[src/rtl/core_pkg.sv]
// Shared definitions for the 9-bit-instruction core: sequencer states,
// next-PC selects, instruction-type and opcode constants.
package core_pkg;

   typedef enum logic [2:0] {
      IDLE,
      FETCH,
      EXEC,
      MEM_WAIT,
      HALT
   } seq_state_t;

   typedef enum logic [1:0] {
      PC_HOLD,
      PC_INC,
      PC_TARGET,
      PC_CLEAR
   } pc_sel_t;

   localparam logic ITYPE_RUN = 1'b0;
   localparam logic ITYPE_PUT = 1'b1;

   localparam logic [3:0] OP_LOAD  = 4'b0001;
   localparam logic [3:0] OP_STORE = 4'b0010;
   localparam logic [3:0] OP_JUMP  = 4'b1000;
   localparam logic [3:0] OP_BEQ   = 4'b1001;
   localparam logic [3:0] OP_BLT   = 4'b1010;
   localparam logic [3:0] OP_BGT   = 4'b1011;
   localparam logic [3:0] OP_HALT  = 4'b1111;

   function automatic logic is_branch(input logic [3:0] op);
      return (op == OP_BEQ) || (op == OP_BLT) || (op == OP_BGT);
   endfunction

endpackage

[src/rtl/pc_unit.sv]
// Program counter register with its next-PC mux.
// Increment wraps naturally at 2^PC_W.
module pc_unit
   import core_pkg::*;
#(
   parameter int PC_W = 10
) (
   input  logic            clk,
   input  logic            reset,
   input  pc_sel_t         sel,
   input  logic [PC_W-1:0] target,
   output logic [PC_W-1:0] pc
);

   localparam logic [PC_W-1:0] PC_ONE = PC_W'(1);

   always_ff @(posedge clk) begin
      if (reset) begin
         pc <= '0;
      end else begin
         unique case (sel)
            PC_HOLD:   pc <= pc;
            PC_INC:    pc <= pc + PC_ONE;
            PC_TARGET: pc <= target;
            PC_CLEAR:  pc <= '0;
            default:   pc <= pc;
         endcase
      end
   end

endmodule

[src/rtl/fetch_sequencer.sv]
// Multi-cycle FETCH/EXEC/MEM_WAIT sequencer: owns the PC, redirects on
// jump/branch, holds the data-memory handshake and stops on HALT.
module fetch_sequencer
   import core_pkg::*;
#(
   parameter int PC_W        = 10,
   parameter int MEM_TIMEOUT = 15,
   parameter int RET_W       = 16
) (
   input  logic             clk,
   input  logic             reset,
   input  logic             start,
   input  logic [8:0]       instr_in,
   input  logic             branch_cond,
   input  logic [PC_W-1:0]  target,
   input  logic             mem_ack,
   output logic [PC_W-1:0]  imem_addr,
   output logic [8:0]       instr_q,
   output logic             mem_req,
   output logic             mem_we,
   output logic             commit,
   output logic             busy,
   output logic             done,
   output logic             mem_err,
   output logic [RET_W-1:0] retired
);

   localparam int CNT_W = $clog2(MEM_TIMEOUT + 1);
   localparam logic [CNT_W-1:0] CNT_ONE  = CNT_W'(1);
   localparam logic [CNT_W-1:0] TMO_LAST = CNT_W'(MEM_TIMEOUT - 1);
   localparam logic [RET_W-1:0] RET_ONE  = RET_W'(1);

   seq_state_t       state;
   pc_sel_t          pc_sel;
   logic [CNT_W-1:0] wait_cnt;
   logic [3:0]       op;
   logic             run;
   logic             is_halt;
   logic             is_mem;
   logic             take;
   logic [RET_W-1:0] ret_nx;

   assign op      = instr_q[4:1];
   assign run     = (instr_q[0] == ITYPE_RUN);
   assign is_halt = run && (op == OP_HALT);
   assign is_mem  = run && ((op == OP_LOAD) || (op == OP_STORE));
   assign take    = run && ((op == OP_JUMP) ||
                            (is_branch(op) && branch_cond));
   assign ret_nx  = (&retired) ? retired : retired + RET_ONE;

   always_comb begin
      pc_sel = PC_HOLD;
      unique case (state)
         IDLE, HALT: begin
            if (start) pc_sel = PC_CLEAR;
         end
         EXEC: begin
            if (!is_halt && !is_mem)
               pc_sel = take ? PC_TARGET : PC_INC;
         end
         MEM_WAIT: begin
            if (mem_ack) pc_sel = PC_INC;
         end
         default: pc_sel = PC_HOLD;
      endcase
   end

   pc_unit #(
      .PC_W(PC_W)
   ) u_pc (
      .clk   (clk),
      .reset (reset),
      .sel   (pc_sel),
      .target(target),
      .pc    (imem_addr)
   );

   always_ff @(posedge clk) begin
      if (reset) begin
         state    <= IDLE;
         instr_q  <= '0;
         retired  <= '0;
         wait_cnt <= '0;
         mem_req  <= 1'b0;
         mem_we   <= 1'b0;
         commit   <= 1'b0;
         busy     <= 1'b0;
         done     <= 1'b0;
         mem_err  <= 1'b0;
      end else begin
         commit <= 1'b0;
         unique case (state)
            IDLE, HALT: begin
               if (start) begin
                  state   <= FETCH;
                  retired <= '0;
                  mem_err <= 1'b0;
                  busy    <= 1'b1;
                  done    <= 1'b0;
               end
            end
            FETCH: begin
               instr_q <= instr_in;
               state   <= EXEC;
            end
            EXEC: begin
               if (is_halt) begin
                  state <= HALT;
                  busy  <= 1'b0;
                  done  <= 1'b1;
               end else if (is_mem) begin
                  mem_req  <= 1'b1;
                  mem_we   <= (op == OP_STORE);
                  wait_cnt <= '0;
                  state    <= MEM_WAIT;
               end else begin
                  commit  <= 1'b1;
                  retired <= ret_nx;
                  state   <= FETCH;
               end
            end
            MEM_WAIT: begin
               if (mem_ack) begin
                  commit  <= 1'b1;
                  retired <= ret_nx;
                  mem_req <= 1'b0;
                  mem_we  <= 1'b0;
                  state   <= FETCH;
               end else if (wait_cnt == TMO_LAST) begin
                  // No ack within the window: abandon the access.
                  mem_err <= 1'b1;
                  mem_req <= 1'b0;
                  mem_we  <= 1'b0;
                  busy    <= 1'b0;
                  done    <= 1'b1;
                  state   <= HALT;
               end else begin
                  wait_cnt <= wait_cnt + CNT_ONE;
               end
            end
            default: begin
               state <= IDLE;
               busy  <= 1'b0;
               done  <= 1'b0;
            end
         endcase
      end
   end

endmodule

[config.mk]
export PLATFORM = ihp-sg13g2
export DESIGN_NAME = fetch_sequencer
export DESIGN_NICKNAME = d
export VERILOG_FILES = /design/src/rtl/core_pkg.sv /design/src/rtl/pc_unit.sv /design/src/rtl/fetch_sequencer.sv
export SDC_FILE = /design/constraint.sdc
export NUM_CORES = 1
export LEC_CHECK = 0
export BUFFER_PORTS_ARGS = -buffer_cell sg13g2_buf_4
export CAP_MARGIN = 20
export CORE_MARGIN = 20
export CORE_UTILIZATION = 45
export CTS_CLUSTER_DIAMETER = 80
export CTS_CLUSTER_SIZE = 4
export DETAILED_ROUTE_END_ITERATION = 6
export GPL_TIMING_DRIVEN = 0
export PLACE_DENSITY = 0.67
export SLEW_MARGIN = 20
export SYNTH_ARGS = -nofsm -noshare
export SYNTH_HDL_FRONTEND = slang
export SYNTH_SLANG_ARGS = --single-unit
[constraint.sdc]
create_clock -name clk -period 1.9 [get_ports clk]
set_input_delay 0.38 -clock clk [delete_from_list [all_inputs] [get_ports clk]]
set_output_delay 0.38 -clock clk [all_outputs]
set_load 0.005 [all_outputs]
==> Yosys cells after proc, flatten, opt, wreduce, memory -nomap -nowiden <==
Cells that the tools add are included.
Widths: inputs -> output; s select.
{ "totals": {"reg_bits": 48, "word_cells": 110} }
{ "op_classes": {"addsub": 3, "n_eq_ne": 25, "muxes": 45, "bitwise": 2, "reduce_logical": 24} }
{ "ops": {"columns": ["operator", "n"], "rows": [
  ["$mux 16", 5],
  ["$pmux 16 s3", 1],
  ["$pmux 10 s3", 1],
  ["$eq 4x4->1 const B", 6],
  ["$ne 2x2->1 const B", 9],
  ["$mux 1", 17],
  ["$add 16x1->16 const B", 1],
  ["$mux 4", 4],
  ["$reduce_and 16->1", 1],
  ["$reduce_and 5->1", 3],
  ["$mux 3", 4],
  ["$pmux 3 s4", 1],
  ["$add 10x1->10 const B", 1],
  ["$mux 2", 4],
  ["$pmux 1 s2", 4],
  ["$pmux 1 s4", 2],
  ["$pmux 4 s2", 1],
  ["$reduce_and 4->1", 2],
  ["$eq 3x2->1 const B", 2],
  ["$pmux 2 s3", 1],
  ["$logic_and 1x1->1", 5],
  ["$add 4x1->4 const B", 1],
  ["$eq 2x2->1 const B", 2],
  ["$eq 4x1->1 const B", 1],
  ["14 further kinds", 20]
]} }

==> Longest topological paths before layout <==
Gate-level depths: netlist (run 1).
{ "logic_depth": {"depth_word": 11, "ltp_mapped": 8, "depth_no_buf": 6} }

==> Hierarchy <==
A second synthesis (run 1) with hierarchy kept.
{ "hier_totals": {"cells_unflattened": 333, "hier_area_um2": 5052.5} }
{ "modules_own_cells": {"columns": ["module", "n_inst", "cells_per_inst", "area_per_inst_um2", "seq_area_each_um2"], "rows": [
  ["fetch_sequencer", 1, 269, 4020.3, 1861.6],
  ["pc_unit", 1, 64, 1032.3, 489.9]
]} }

==> Worst setup path after synthesis (run 1) <==
No wires, ideal clock.
{ "synth_path": {"path_type": "input to register", "start": "input branch_cond", "end": "register retired[0]", "setup_time_ns": 0.122, "arrival_ns": 1.266, "required_time_ns": 1.778, "path_slack_ns": 0.512, "cell_stages": 7, "cell_sequence": "and2_1 a21oi_1 a221oi_1 o21ai_1 and2_1 buf_4 mux2_1"} }
{ "synth_rtl": {"columns": ["element", "line_no", "source"], "rows": [
  ["start: declaration", "fetch_sequencer.sv:14", "input logic branch_cond,"],
  ["end signal: assignment", "fetch_sequencer.sv:118", "retired <= ret_nx;"],
  ["end signal: assignment", "fetch_sequencer.sv:125", "retired <= ret_nx;"],
  ["end: declaration", "fetch_sequencer.sv:25", "output logic [RET_W-1:0] retired"]
]} }

==> Worst setup path in the final report (run 1) <==
{ "layout_path": {"start": "register instr_q[4]", "end": "register retired[6]"} }
{ "layout_via": {"elab_chain_cells": 5, "word_cells_on_any_way": 9} }
{ "layout_rtl": {"columns": ["element", "line_no", "source"], "rows": [
  ["start: declaration", "fetch_sequencer.sv:18", "output logic [8:0] instr_q,"],
  ["start signal: assignment", "fetch_sequencer.sv:103", "instr_q <= instr_in;"],
  ["$eq 4x1->1 or $eq 4x2->1 (tied branches)", "fetch_sequencer.sv:46", "assign is_mem = run && ((op == OP_LOAD) || (op == OP_STORE));"],
  ["$logic_or 1x1->1", "fetch_sequencer.sv:46", null],
  ["$logic_and 1x1->1", "fetch_sequencer.sv:46", null],
  ["$ne 2x2->1 (no source line)", null, null],
  ["$reduce_and 5->1 (no source line) (*)", null, null]
]} }
Every way passes the cells marked *; elsewhere a longest branch is shown, timed or not.
A chain may end at the register's enable or synchronous reset.

==> results of run 1 <==
## worst min-delay path, cell delays in order, from the launching register on
cell	delay, ns
dfrbpq_1	0.19
nand2b_1	0.04
a21oi_1	0.05
## cells by family (layout without fill, tap and decap cells)
| logic type | count (synthesis) | in the layout | share of synthesized area |
|---|---|---|---|
| flops | 48 | 48 | 0.471 |
| simple gates | 145 | 145 | 0.262 |
| compound gates | 84 | 84 | 0.173 |
| other cells | 1 | 48 | 0.00145 |
| xor+xnor | 12 | 12 | 0.0349 |
| mux | 1 | 1 | 0.00364 |
| buf+inv | 37 | 132 | 0.0538 |
## final cells by class
class | count | area share
multi-input combinational | 242 | 0.361
sequential | 48 | 0.359
timing repair buffer | 86 | 0.167
tie | 48 | 0.0531
buffer | 15 | 0.0227
clock buffer | 9 | 0.0199
inverter | 22 | 0.0183
## how the worst max path moves through the flow
stage / depth (start not counted) / startpoint / slack [ns] / end
global placement: 6 / state[1] / 0.17 / retired[0]
global route: 12 / instr_q[4] / 0.005 / retired[2]
detailed placement: 10 / instr_q[4] / -0.07 / retired[4]
CTS: 10 / instr_q[4] / 0.03 / retired[4]
finish: 12 / instr_q[4] / 0.13 / retired[6]
floorplan: 7 / branch_cond / 0.51 / retired[0]
## state kept, by name (all words and copies together), names as in the netlist
signal	cells
busy	1
commit	1
done	1
instr_q	9
mem_err	1
mem_req	1
mem_we	1
retired	16
state	3
u_pc.pc	10
wait_cnt	4
## report_power, final
part	internal, mW	switching, mW
registers	1.39	0.0169
logic	0.103	0.125
clock network	0.174	0.222
## through the flow
stage | worst slack, ns | area [um^2] | hold slack [ns]
after floorplan | 0.512 | 5330 | 0.269
after global placement | 0.169 | 6250 | 0.292
after detailed placement | -0.0680 | 6380 | 0.303
after CTS | 0.0325 | 6520 | 0.303
after global routing | 0.00536 | 6560 | 0.301
final | 0.126 | 6560 | 0.311
## per-layer routing
layer / share of wire / vias up
Metal4: 0.021 / 0
Metal2: 0.54 / 1170
Metal1: - / 1448
Metal5: 0 / -
Metal3: 0.43 / 47
## timing repair
item                                    in CTS  in global routing
endpoints found under the setup margin       8                  9
setup buffers                                1                  4
resized for setup                            0                  1
endpoints found under the hold margin        0                  0
pin swaps                                    1                  2
## layout by cell type, fill, tap and decap left out, types with 3 or more instances in the layout
cell,instances
nor2_1,32
a22oi_1,13
nor2b_1,13
tiehi,48
a221oi_1,13
inv_1,22
xor2_1,4
buf_1,32
buf_4,74
dfrbpq_1,48
nand2b_1,10
nand3_1,20
xnor2_1,8
nor3_1,15
o21ai_1,18
nand4_1,8
nand2_1,26
and4_1,7
and3_1,3
a21oi_1,38
==> run_results.csv, run 1 <==
group,metric,value,unit
power,cellPowerDensity,310,nW/um^2
cts,cts.hold.buffers_added,0,
sta,timing.setup.tns,0,ns
routing,ant_nets,0,
yosys,synthesis.area,4990,um^2
setup_path,critical-path-slowest-cell,"dfrbpq_1",
sta,portion_of_the_clock_cycle_consumed_by_the_worst_path_in_the_final_layout,0.933,
yosys,yosys-top-cells-count,"dfrbpq_1, a21oi_1, nor2_1, nand2_1, inv_1",
setup_path,cpLargestDelayFamily,"buffers and inverters",
min_path,hold_path_startpoint,"instr_q[6]",
power,report.power.total,2.03,mW
place,dp.cells,456,
yosys,syn_area_per_cell,15.2,um^2
yosys,synth_area_leaders,"dfrbpq_1, a21oi_1, nor2_1",
finish,utilization,0.611,
yosys,post-synth-top-count-cell,"dfrbpq_1",
setup_path,critPathKind,"reg2reg",
yosys,synth_top_area_share,0.471,
cts,cts.htree.levels,3,
routing,metal4_wire_length,234,um
place,gp_congestion,0.499,
setup_path,r2r_start,"instr_q[4]",
cts,tritoncts,"done",
finish,syn2layout_area_growth,31.3,%
sta,slew-limit-headroom,0.863,
die,placeableCoreArea,10700,um^2
min_path,worstHoldPathCells,2,
setup_path,critical_path.max_stage_delay,0.20,ns
run,drv.max_cap_violation_count,0,
setup_path,startpoint_types,"flop",
global_routing,metal4_usage,0.000652,
finish,multiInputGateArea,2360,um^2
min_path,timing.hold.worst.class,"reg2reg",
cts,clock_pin_slew_of_the_registers_on_the_worst_case_setup_and_hold_paths,0.05,ns
sta,slew_viol_final,0,
die,dieHeight,145,um
global_routing,global_routing_s_busiest_layer,"Metal2",
setup_path,worst-endpoint-arrival,1.86,ns
global_routing,grt_start_max_net_pins,9,
place,buffer_ports.inserted,63,
cts,insertion_delay,0.23,ns
global_routing,grtUsagemetal3,0.109,
cts,clock-root-buffer,"buf_4",
die,core.rowCount,27,
routing,first_iter_violations,165,
setup_path,timing.critical_path.required,1.99,ns
yosys,synthFlopType,"dfrbpq_1",
setup_path,worstReg2RegEnd,"retired[6]",
die,floorplan.tapcells,0,
finish,antenna_cells,0,
routing,drt-wirelength-per-cell,23.2,um
cts,cts.sinks,48,
finish,drive_above_1_share,0.168,
routing,count_of_vias_placed_by_the_detailed_router,2665,
power,vdd_ir_drop_max,3.35,mV
die,floorplan.initialDensity,0.465,
global_routing,grt_pass1_vias,2725,
cts,numCtsBuffers,9,
global_routing,globalRoutemetal2Util,0.188,
sta,finClkSkew,0.00730,ns
routing,route.final.wire_length,10.9,mm
sta,setup_violations,0,
yosys,number_of_different_library_cells_in_the_post_synthesis_netlist,30,
routing,drc_errors,0,
global_routing,grt_first_pass_wirelength,17.6,mm
routing,dr_wl_metal3,4.73,mm
routing,drtPass1Iterations,4,
cts,cts_buffer_depth,2,
finish,stdcell_count,470,
setup_path,cpMostUsedCell,"buf_1",
global_routing,global_route.usage.total,0.0719,
yosys,ys_warn_count,1,
sta,fmaxAchievable,564,MHz
sta,min_period,1.77,ns
min_path,worst_hold_path.endpoint,"instr_q[6]",
setup_path,cp_cell_sequence,"buf_8, buf_1, and3_1, o21ai_1, a221oi_1, buf_2, buf_1, nor2_1, buf_1, buf_2, nand3_1, a221oi_1",
global_routing,globalRoute.totalOverflow,0,
yosys,ys_seq_elements,48,
routing,post_drt_via_cell_ratio,5.67,
finish,seq_area,2350,um^2
die,die_area,21100,um^2
yosys,post_synth_inst_count,328,
setup_path,crit_buf_inv,6,
status,status,"complete, no violations",
yosys,synth.yosys.seq_area_share,0.471,
setup_path,worst-r2r-setup-slack,0.13,ns
sta,fanout_violations,0,
sta,final-hold-violation-count,0,
finish,fill_cells,596,
setup_path,path_max_fanout,8,
setup_path,worst_reg_to_reg_cells,12,
sta,worst_pin_slew,0.344,ns
global_routing,antenna_found_initial,0,
place,detailedPlacementHpwl,8.72,mm
setup_path,crit_path_end_kind,"flop",
sta,rsz0062_at_grt,"no",
yosys,synth.largest_area_cell,"dfrbpq_1",
die,num_io_pins,65,
power,leakagePower,291,nW
routing,metal2Wirelength,5.95,mm
die,fp.dieW,145,um
finish,design.final.nets,496,
Note: power is estimated with default switching activity, not from simulation.
==> run 2, diff against run 1 <==
- CORE_UTILIZATION: 45 -> 25
- PLACE_DENSITY: 0.67 -> 0.41
==> run 2 against run 1 <==
  * Critical path depth down 2
  * Worst hold slack worse by 0.0068 ns
  * Non-clock buffer count up 1
  * Largest power group unchanged
==> run_results.csv, run 2 (synthesized netlist as in run 1, its figures left out) <==
group,metric,value,unit
status,status,"complete, no violations",
power,vdd_ir_drop_max,12.4,mV
die,num_io_pins,65,
routing,drc_errors,0,
finish,utilization,0.347,
sta,rsz0062_at_grt,"no",
setup_path,timing.critical_path.required,1.93,ns
setup_path,startpoint_types,"flop",
global_routing,metal4_usage,0,
routing,first_iter_violations,110,
power,share_comb_of_total_power,0.105,
sta,worst_pin_slew,0.291,ns
routing,dr_wl_metal3,6.08,mm
global_routing,globalRoutemetal2Util,0.120,
power,report.power.total,2.26,mW
routing,ant_nets,0,
finish,top_regs,"retired x16, u_pc.pc x10, instr_q x9",
setup_path,critPathKind,"reg2reg",
finish,design.final.nets,497,
finish,layout.cells.most_common_list,"buf_4, dfrbpq_1, tiehi",
power,switching_power,406,uW
place,gp_congestion,0.502,
sta,slew_viol_final,0,
die,placeableCoreArea,19200,um^2
die,fp.dieW,181,um
finish,syn2layout_area_growth,33.4,%
min_path,timing.hold.worst.class,"reg2reg",
setup_path,critical-path-slowest-cell,"a221oi_1",
routing,metal4_wire_length,73,um
routing,post_drt_via_cell_ratio,5.75,
setup_path,critical_path.max_stage_delay,0.26,ns
place,dp.cells,456,
global_routing,global_route.usage.total,0.0525,
cts,cts.sinks,48,
routing,drtPass1Iterations,4,
sta,finClkSkew,0.00362,ns
cts,insertion_delay,0.17,ns
cts,cts.htree.levels,3,
setup_path,cp_cell_sequence,"buf_8, buf_1, and3_1, o21ai_1, a221oi_1, o21ai_1, and2_1, buf_4, buf_2, a221oi_1",
die,core.rowCount,36,
sta,portion_of_the_clock_cycle_consumed_by_the_worst_path_in_the_final_layout,0.916,
place,detailedPlacementHpwl,9.78,mm
cts,cts_buffer_depth,2,
routing,count_of_vias_placed_by_the_detailed_router,2710,
routing,metal2Wirelength,6.29,mm
power,leakagePower,807,nW
global_routing,globalRoute.totalOverflow,0,
cts,tritoncts,"done",
global_routing,antenna_found_initial,0,
routing,route.final.wire_length,12.4,mm
cts,clock-root-buffer,"buf_8",
die,floorplan.initialDensity,0.260,
finish,largest_register_ff_count,16,
cts,numCtsBuffers,9,
setup_path,worst-endpoint-arrival,1.77,ns
die,floorplan.tapcells,0,
finish,stdcell_count,471,
setup_path,cpLargestDelayFamily,"compound AO/OA/AOI/OAI gates",
die,dieHeight,181,um
place,buffer_ports.inserted,63,
sta,slew-limit-headroom,0.884,
sta,setup_violations,0,
power,share_seq_of_total_power,0.628,
sta,min_period,1.74,ns
sta,final-hold-violation-count,0,
finish,leading_cell_type_in_the_layout_fill_and_taps_excluded,"buf_4",
power,power_switching_share,0.180,
cts,clock_pin_slew_of_the_registers_on_the_worst_case_setup_and_hold_paths,0.03,ns
sta,fmaxAchievable,574,MHz
global_routing,grtUsagemetal3,0.0928,
setup_path,path_max_fanout,8,
sta,fanout_violations,0,
power,clockPowerShare,0.267,
power,power.internal,1.85,mW
global_routing,grt_pass1_vias,2893,
global_routing,grt_first_pass_wirelength,19.6,mm
power,cellPowerDensity,339,nW/um^2
run,drv.max_cap_violation_count,0,
die,die_area,32900,um^2
setup_path,crit_path_end_kind,"flop",
setup_path,crit_buf_inv,4,
global_routing,grt_start_max_net_pins,9,
routing,drt-wirelength-per-cell,26.4,um
finish,antenna_cells,0,
global_routing,global_routing_s_busiest_layer,"Metal2",
finish,drive_above_1_share,0.174,
finish,largest_register,"retired",
-- run 2: cell count changes in the layout (fill, tap and decap cells not counted) --
cell | previous run | this run
buf_2 | 2 | 3
buf_4 | 74 | 66
buf_1 | 32 | 31
buf_8 | 2 | 11
nor2b_1 | 13 | 12
nor2b_2 | 0 | 1
-- run 2: layout make-up --
type,count,area (um^2)
plain buffers,15,151
multi-input cells,242,2370
fillers,1299,12500
clock buffers,9,212
flip-flops and latches,48,2350
repair buffers,87,1110
inverters,22,120
tie cells,48,348
-- run 2: metrics by stage --
step | setup slack, ns | cell area, um^2 | hold slack, ns | TNS (ns)
after global placement | 0.0719 | 6250 | 0.298 | 0
final | 0.159 | 6660 | 0.305 | 0
after floorplan | 0.512 | 5330 | 0.269 | 0
after CTS | 0.0356 | 6610 | 0.313 | 0
after detailed placement | -0.200 | 6380 | 0.302 | -1.43
after global routing | 0.00962 | 6660 | 0.330 | 0
-- run 2: timing repair --
action / in CTS / in global routing
pin swaps: 2 / 4
setup endpoints to repair: 8 / 10
hold buffers: 0 / 0
setup buffers: 2 / 4
resized for setup: 1 / 5
endpoints found under the hold margin: 0 / 0
-- run 2: tightest hold or removal path, delay by kind of cell (launching register included) --
| family | cells | cell delay, ns |
|---|---|---|
| DFF | 1 | 0.19 |
| AOI/OAI and AO/OA | 1 | 0.05 |
| and+or+nand+nor | 1 | 0.03 |
-- run 2: per-layer routing --
| metal | vias up | part of all wire |
|---|---|---|
| Metal1 | 1445 | - |
| Metal2 | 1239 | 0.51 |
| Metal3 | 26 | 0.49 |
| Metal4 | 0 | 0.0059 |
| Metal5 | - | 0 |
-- run 2: power by group through the flow --
stage | combinational, mW | sequential, mW | clock (mW)
2_1_floorplan | 0.124 | 1.43 | 0
3_3_place_gp | 0.218 | 1.43 | 0
3_5_place_dp | 0.232 | 1.43 | 0
4_1_cts | 0.236 | 1.42 | 0.632
5_1_grt | 0.266 | 1.42 | 0.670
6_report | 0.237 | 1.42 | 0.604
-- run 2: final timing paths --
path | slack [ns] | endpoint | startpoint | cells past startpoint
setup / recovery | 0.16 | retired[3] | instr_q[4] | 10
hold / removal | 0.30 | mem_err | mem_err | 2
setup reg to reg | 0.16 | retired[3] | instr_q[4] | 10
hold reg to reg | 0.30 | mem_err | mem_err | 2
==> run 3, diff against run 2 <==
- CORE_UTILIZATION: 25 -> 35
- PLACE_DENSITY: 0.41 -> 0.54
==> run 3 against run 2 <==
  * Clock power is 34% lower
  * Global-route usage is 0.87 points higher
  * Non-clock buffer count stayed put
  * Critical path depth is 1 higher
  * First-iteration DRC count is 9.1% higher
  * Flip-flop and latch count stayed put
  * Fmax is 1.5% higher
  * Largest cell class unchanged
  * Largest power group unchanged
==> run_results.csv, run 3 (synthesized netlist as in run 1, its figures left out) <==
group,metric,value,unit
sta,fmaxAchievable,583,MHz
finish,antenna_cells,0,
sta,final-hold-violation-count,0,
cts,insertion_delay,0.23,ns
min_path,timing.hold.worst.class,"reg2reg",
finish,layout.cells.most_common_list,"buf_4, dfrbpq_1, tiehi",
min_path,hold_path_startpoint,"mem_err",
cts,cts_buffer_depth,2,
sta,min_period,1.72,ns
finish,largest_register_ff_count,16,
finish,syn2layout_area_growth,31.5,%
sta,final.setup.worst_slack,0.184,ns
finish,top_regs,"retired x16, u_pc.pc x10, instr_q x9",
global_routing,grt_first_pass_wirelength,17.7,mm
setup_path,critPathKind,"reg2reg",
sta,portion_of_the_clock_cycle_consumed_by_the_worst_path_in_the_final_layout,0.903,
run,drv.max_cap_violation_count,0,
setup_path,path_max_fanout,8,
sta,setup_violations,0,
power,leakagePower,459,nW
place,pre_cts_worst_setup_slack,-0.107,ns
sta,timing.setup.tns,0,ns
sta,slew-limit-headroom,0.857,
die,fp.dieW,159,um
routing,drtPass1Iterations,4,
global_routing,grt_start_max_net_pins,9,
sta,fin_worst_hold_slack,0.306,ns
global_routing,antenna_found_initial,0,
finish,largest_register,"retired",
finish,drive_above_1_share,0.168,
place,detailedPlacementHpwl,9.01,mm
sta,worst_pin_slew,0.359,ns
place,buffer_ports.inserted,63,
cts,clock-root-buffer,"buf_4",
cts,cts.htree.levels,3,
routing,first_iter_violations,120,
power,report.power.total,2.04,mW
routing,ant_nets,0,
setup_path,timing.critical_path.required,1.99,ns
setup_path,startpoint_types,"flop",
power,cellPowerDensity,310,nW/um^2
routing,drc_errors,0,
routing,count_of_vias_placed_by_the_detailed_router,2689,
sta,slew_viol_final,0,
routing,route.final.wire_length,11.3,mm
global_routing,grt_pass1_vias,2751,
cts,cts.sinks,48,
routing,drt-wirelength-per-cell,24.1,um
sta,fanout_violations,0,
cts,cts.hold.buffers_added,0,
power,vdd_ir_drop_max,3.23,mV
setup_path,crit_path_end_kind,"flop",
die,floorplan.initialDensity,0.370,
cts,clock_pin_slew_of_the_registers_on_the_worst_case_setup_and_hold_paths,0.05,ns
finish,fill_cells,829,
die,core.rowCount,30,
sta,finClkSkew,0.00714,ns
cts,numCtsBuffers,9,
die,placeableCoreArea,13500,um^2
die,dieHeight,159,um
setup_path,r2r_start,"instr_q[4]",
cts,tritoncts,"done",
routing,post_drt_via_cell_ratio,5.71,
setup_path,launch_point_of_the_worst_path,"instr_q[4]",
global_routing,global_route.usage.total,0.0612,
sta,rsz0062_at_grt,"no",
finish,leading_cell_type_in_the_layout_fill_and_taps_excluded,"buf_4",
place,gp_congestion,0.533,
die,num_io_pins,65,
finish,design.final.nets,497,
setup_path,worst-endpoint-arrival,1.81,ns
die,floorplan.tapcells,0,
global_routing,globalRoute.totalOverflow,0,
die,die_area,25400,um^2
status,status,"complete, no violations",
setup_path,worst-r2r-setup-slack,0.18,ns
[run 3: changes by cell type in the layout (fill, tap and decap cells not counted)]
| cell | change |
|---|---|
| buf_1 | +2 |
| buf_4 | +8 |
| buf_2 | -1 |
| buf_8 | -9 |
| nor2b_2 | -1 |
| nor2b_1 | +1 |
[run 3: layout make-up]
cell class | instances | area (um^2) | area share
Multi-Input combinational cell | 242 | 2360 | 0.360
Sequential cell | 48 | 2350 | 0.358
Timing Repair Buffer | 87 | 1100 | 0.168
Tie cell | 48 | 348 | 0.0531
Buffer | 15 | 149 | 0.0227
Clock buffer | 9 | 131 | 0.0199
Inverter | 22 | 120 | 0.0182
[run 3: per-stage QoR]
stage          instances  instance area, um^2  utilization
5_1_grt              471                 6560        0.486
3_5_place_dp         456                 6380        0.472
2_1_floorplan        375                 5330            -
3_3_place_gp         438                 6250        0.463
6_report             471                 6560        0.486
4_1_cts              466                 6520        0.483
[run 3: where the power goes]
| group | total, mW | switching, mW | internal (mW) |
|---|---|---|---|
| Combinational | 0.230 | 0.127 | 0.103 |
| Sequential | 1.41 | 0.0168 | 1.39 |
| Clock | 0.396 | 0.221 | 0.174 |
[run 3: what timing repair did]
| action | in CTS | in global routing |
|---|---|---|
| setup buffers | 1 | 5 |
| resized for setup | 0 | 2 |
| pin swaps | 1 | 2 |
| cloned | 0 | 0 |
| setup endpoints to repair | 8 | 9 |
| endpoints found under the hold margin | 0 | 0 |
[run 3: worst paths after layout]
kind / endpoint / cells after the start
setup reg to reg: retired[2] / 11
hold reg to reg: mem_err / 2
setup / recovery: retired[2] / 11
hold / removal: mem_err / 2
[run 3: critical path: stages, from the launching register on]
cell,delay [ns]
dfrbpq_1,0.20
buf_8,0.08
buf_1,0.13
and3_1,0.14
o21ai_1,0.13
a221oi_1,0.15
buf_1,0.12
nor2_1,0.08
buf_1,0.13
buf_2,0.15
nand3_1,0.10
a221oi_1,0.16
[run 3: layer usage]
layer | vias to the layer above | wire length [um] | track usage
Metal5 | - | 0 | 0
Metal3 | 35 | 5260 | 0.102
Metal2 | 1210 | 5950 | 0.147
Metal1 | 1444 | - | -
Metal4 | 0 | 134 | 0
